### config.mk
export PLATFORM = ihp-sg13g2
export DESIGN_NAME = xor_descrambler
export DESIGN_NICKNAME = d
export VERILOG_FILES = /design/src/rtl/xor_descrambler.sv
export SDC_FILE = /design/constraint.sdc
export NUM_CORES = 1
export LEC_CHECK = 0
export CORE_MARGIN = 20
export CORE_UTILIZATION = 60
export DETAILED_ROUTE_END_ITERATION = 7
export DONT_BUFFER_PORTS = 1
export GPL_ROUTABILITY_DRIVEN = 0
export GPL_TIMING_DRIVEN = 0
export HOLD_SLACK_MARGIN = 0.03
export PLACE_DENSITY = 0.8
export SLEW_MARGIN = 15
export SYNTH_ARGS = -nofsm -noshare
export SYNTH_HDL_FRONTEND = slang
export SYNTH_SLANG_ARGS = --single-unit
### constraint.sdc
create_clock -name clk -period 1.6 [get_ports clk]
set_clock_uncertainty 0.2 [all_clocks]
set_input_delay 0.08 -clock clk [delete_from_list [all_inputs] [get_ports clk]]
set_output_delay 0.08 -clock clk [all_outputs]
set_load 0.05 [all_outputs]
### src/rtl/xor_descrambler.sv
// Self-synchronizing x^7 + x^6 + 1 descrambler for a serial valid/ready bit stream.
// Drops the 7 flush bits, packs recovered bits LSB-first into WIDTH-bit words behind a one-word output register.
module xor_descrambler #(
  parameter int unsigned WIDTH = 8
) (
  input  logic             clk,
  input  logic             rst_n,
  input  logic             clear,
  input  logic             in_valid,
  output logic             in_ready,
  input  logic             in_bit,
  output logic             out_valid,
  input  logic             out_ready,
  output logic [WIDTH-1:0] out_data,
  output logic             locked
);

  localparam int unsigned CW = $clog2(WIDTH);
  localparam logic [CW-1:0] LAST = CW'(WIDTH - 1);

  typedef enum logic {
    FLUSH,
    LOCKED
  } state_t;

  state_t           state;
  logic [6:0]       sr;
  logic [2:0]       flush_cnt;
  logic [CW-1:0]    bit_cnt;
  logic [WIDTH-1:0] asm_word;
  logic [WIDTH-1:0] word;
  logic             d;
  logic             last_bit;
  logic             xfer;
  logic             word_done;

  assign d         = in_bit ^ sr[6] ^ sr[5];
  assign locked    = (state == LOCKED);
  assign last_bit  = (bit_cnt == LAST);
  // Only the word-completing bit waits on a full output register.
  assign in_ready  = !clear && !(locked && last_bit && out_valid && !out_ready);
  assign xfer      = in_valid && in_ready;
  assign word_done = xfer && locked && last_bit;

  always_comb begin
    word          = asm_word;
    word[bit_cnt] = d;
  end

  always_ff @(posedge clk or negedge rst_n) begin
    if (!rst_n) begin
      state     <= FLUSH;
      sr        <= '0;
      flush_cnt <= '0;
      bit_cnt   <= '0;
      asm_word  <= '0;
      out_valid <= 1'b0;
      out_data  <= '0;
    end else if (clear) begin
      state     <= FLUSH;
      sr        <= '0;
      flush_cnt <= '0;
      bit_cnt   <= '0;
      asm_word  <= '0;
      out_valid <= 1'b0;
    end else begin
      if (out_valid && out_ready) out_valid <= 1'b0;
      if (word_done) begin
        out_data  <= word;
        out_valid <= 1'b1;
      end
      if (xfer) begin
        sr <= {sr[5:0], in_bit};
        case (state)
          FLUSH: begin
            if (flush_cnt == 3'd6) begin
              state     <= LOCKED;
              flush_cnt <= '0;
            end else begin
              flush_cnt <= flush_cnt + 3'd1;
            end
          end
          LOCKED: begin
            asm_word[bit_cnt] <= d;
            bit_cnt           <= last_bit ? '0 : bit_cnt + 1'b1;
          end
          default: state <= FLUSH;
        endcase
      end
    end
  end

endmodule

==> qor.csv <==
metric,value,unit
Area contributors post-synth,"dfrbpq_1, nand2_1, a21oi_1",
Leak,83.1,nW
CTS tree,built,
Startpoint Class,flop,
CTS buffer count,9,
routed via count,1166,
"FF+latch count, synth",30,
CP endpoint,out_data[5]$_DFFE_PN0P_,
Crit. Startpoint,locked$_DFFE_PN0P_,
die width,106,um
Max VDD drop,4.61,mV
CP endpoint kind,flop,
Placed Cells,161,
Clock Sinks,30,
initial core utilization,66.1,%
DR iter-0 viols,59,
H-tree depth,3,
Synth Flop Type,dfrbpq_1,
Post-Place Cell Area,0.00269,mm2
Post-Syn Instances,155,
yosys warns,1,
most frequent cell after synthesis,nand2_1,
Worst-Margin Slew,0.352,ns
number of global-route vias before repair,1112,
grt ovf,0,
Reg2Reg Setup Slack,0.08,ns
"top cells by count, synth","nand2_1, dfrbpq_1, a21oi_1, o21ai_1",
Vias/cell,6.27,
max_slew headroom,85.9,%
Reg-to-Reg End,out_data[5]$_DFFE_PN0P_,
status,completed,
"area leader, netlist",dfrbpq_1,
core box area,0.00401,mm2
worst path arrival time,1.41,ns
Setup TNS,0,ns
row count,16,
Area Overhead vs Synth,11.8,%
initial antenna violation count,0,
port bufs,0,
Avg WL per Cell,24.3,um
first-pass GRT wire length,7.01,mm
first-pass iteration count of the detailed router,4,
WS Path Type,flop to flop,
CTS max path bufs,2,
Hold Crit Class,flop to flop,
min Tclk post-route,1.52,ns
worst reg2reg startpoint,locked$_DFFE_PN0P_,
post-synthesis sequential area ratio,55.5,%
largest net degree at the start of global routing,31,
drt drc,0,
post-route ant nets,0,
synth unique cells,24,
GRT Overall Usage,5.85,%
RSZ-0062 raised after global routing,no,
Finished Cell Area,0.00296,mm2
Worst-path clk slew,0.05,ns
Final Setup Violations,0,
tap cells,0,
die area,0.0113,mm2
Hold Path Depth,2,
Syn Nets,161,
Die Ht,106,um
P per Cell Area,454,mW/mm2
Total Nets Final,192,
Clock Latency Late Sink,0.23,ns
share of cells above drive strength 1,10.2,%
total power,1.34,mW
crit-path max FO,8,
Max Transition Viols Final,0,
ant diodes,0,
Synth Cell Area,0.00265,mm2
hpwl dp,3.04,mm
"Period Utilization, post-route",94.8,%
FILL cells,169,
CP required,1.50,ns
"Hold Violations, Final",0,
Clock Tree Root,buf_2,
FF-to-FF path depth,8,
max-capacitance violation count,0,
post-synth top area share,55.5,%
io pins,17,
Max Clk Rate,659,MHz
pins over their fanout limit,0,
Syn Area/Cell,17.1,um2
Post-Route WL,4.52,mm
fin cells,186,
==> kinds of logic after synthesis <==
family                 Yosys count  synth area share, %
XOR/XNOR                         3                 1.64
flip-flops                      30                 55.5
AO/OA/AOI/OAI                   39                 13.6
AND/OR/NAND/NOR                 65                 20.5
multiplexers                     4                 2.74
buffers and inverters           14                 6.03
==> state kept, by name, indices dropped and copies added, names as in the netlist <==
name	flops
out_data	8
out_valid	1
bit_cnt	3
flush_cnt	3
sr	7
asm_word	7
locked	1
==> layer usage <==
metal | global-route usage (%) | routed length [um] | vias to the layer above
Metal5 | 0 | 14 | -
Metal2 | 15.9 | 2470 | 532
Metal3 | 8.36 | 1900 | 25
Metal4 | 0.131 | 127 | 4
Metal1 | - | - | 605
==> what timing repair did <==
| item | in CTS | in global routing |
|---|---|---|
| endpoints found under the hold margin | 57 | 0 |
| setup buffers | 0 | 3 |
| pin swaps | 0 | 3 |
| gates resized for setup | 3 | 3 |
| setup endpoints to repair | 6 | 7 |
| hold buffers | 6 | 0 |
==> cells in the final DEF, fill, tap and decap left out, types with 2 or more instances in the layout <==
| master | n |
|---|---|
| dfrbpq_1 | 29 |
| nand3_1 | 2 |
| nor2_1 | 7 |
| and2_1 | 4 |
| o21ai_1 | 16 |
| mux2_1 | 4 |
| nand2b_1 | 7 |
| inv_1 | 9 |
| nor3_1 | 3 |
| buf_1 | 14 |
| and4_1 | 2 |
| xnor2_1 | 3 |
| buf_4 | 3 |
| a21oi_1 | 20 |
| nand2_1 | 30 |
| nor4_1 | 2 |
| nand4_1 | 2 |
| buf_2 | 11 |
| nor2b_1 | 4 |
| dlygate4sd3_1 | 6 |
==> cell type report <==
type / instances / area [um2] / area share [%]
clock buffer: 9 / 81.6 / 2.76
timing repair buffer: 20 / 209 / 7.05
buffer: 7 / 122 / 4.11
sequential: 30 / 1470 / 49.7
inverter: 7 / 38.1 / 1.29
clock inverter: 2 / 10.9 / 0.368
multi-input combinational: 111 / 1030 / 34.7
==> worst max-delay path, stage by stage (launching register included) <==
cell      delay (ns)
dfrbpq_2        0.27
buf_8           0.11
buf_4           0.10
and4_1          0.17
nand4_1         0.12
buf_4           0.13
buf_16          0.08
buf_2           0.11
o21ai_1         0.10
==> power by group <==
group	switching, mW	total (mW)	internal [mW]
logic	0.0317	0.0482	0.0165
clock network	0.163	0.277	0.114
registers	0.00303	1.02	1.02
==> stage by stage <==
step	setup WS (ns)	hold WS (ns)	util [%]
after global placement	0.180	-0.0115	66.1
after global routing	0.0273	0.114	73.9
after floorplan	0.264	-0.0230	-
final	0.0834	0.0990	73.9
after detailed placement	-0.168	-0.0113	67.2
after CTS	0.0214	0.0987	72.1
==> how the worst min path moves through the flow <==
stage	start	end
after detailed placement	rst_n	asm_word[1]$_DFFE_PN0P_
after global routing	sr[4]$_DFFE_PN0P_	sr[5]$_DFFE_PN0P_
final	sr[2]$_DFFE_PN0P_	sr[3]$_DFFE_PN0P_
after CTS	sr[2]$_DFFE_PN0P_	sr[3]$_DFFE_PN0P_
after global placement	rst_n	out_data[7]$_DFFE_PN0P_
after floorplan	rst_n	asm_word[0]$_DFFE_PN0P_
Power figures use the tool's default switching activity.
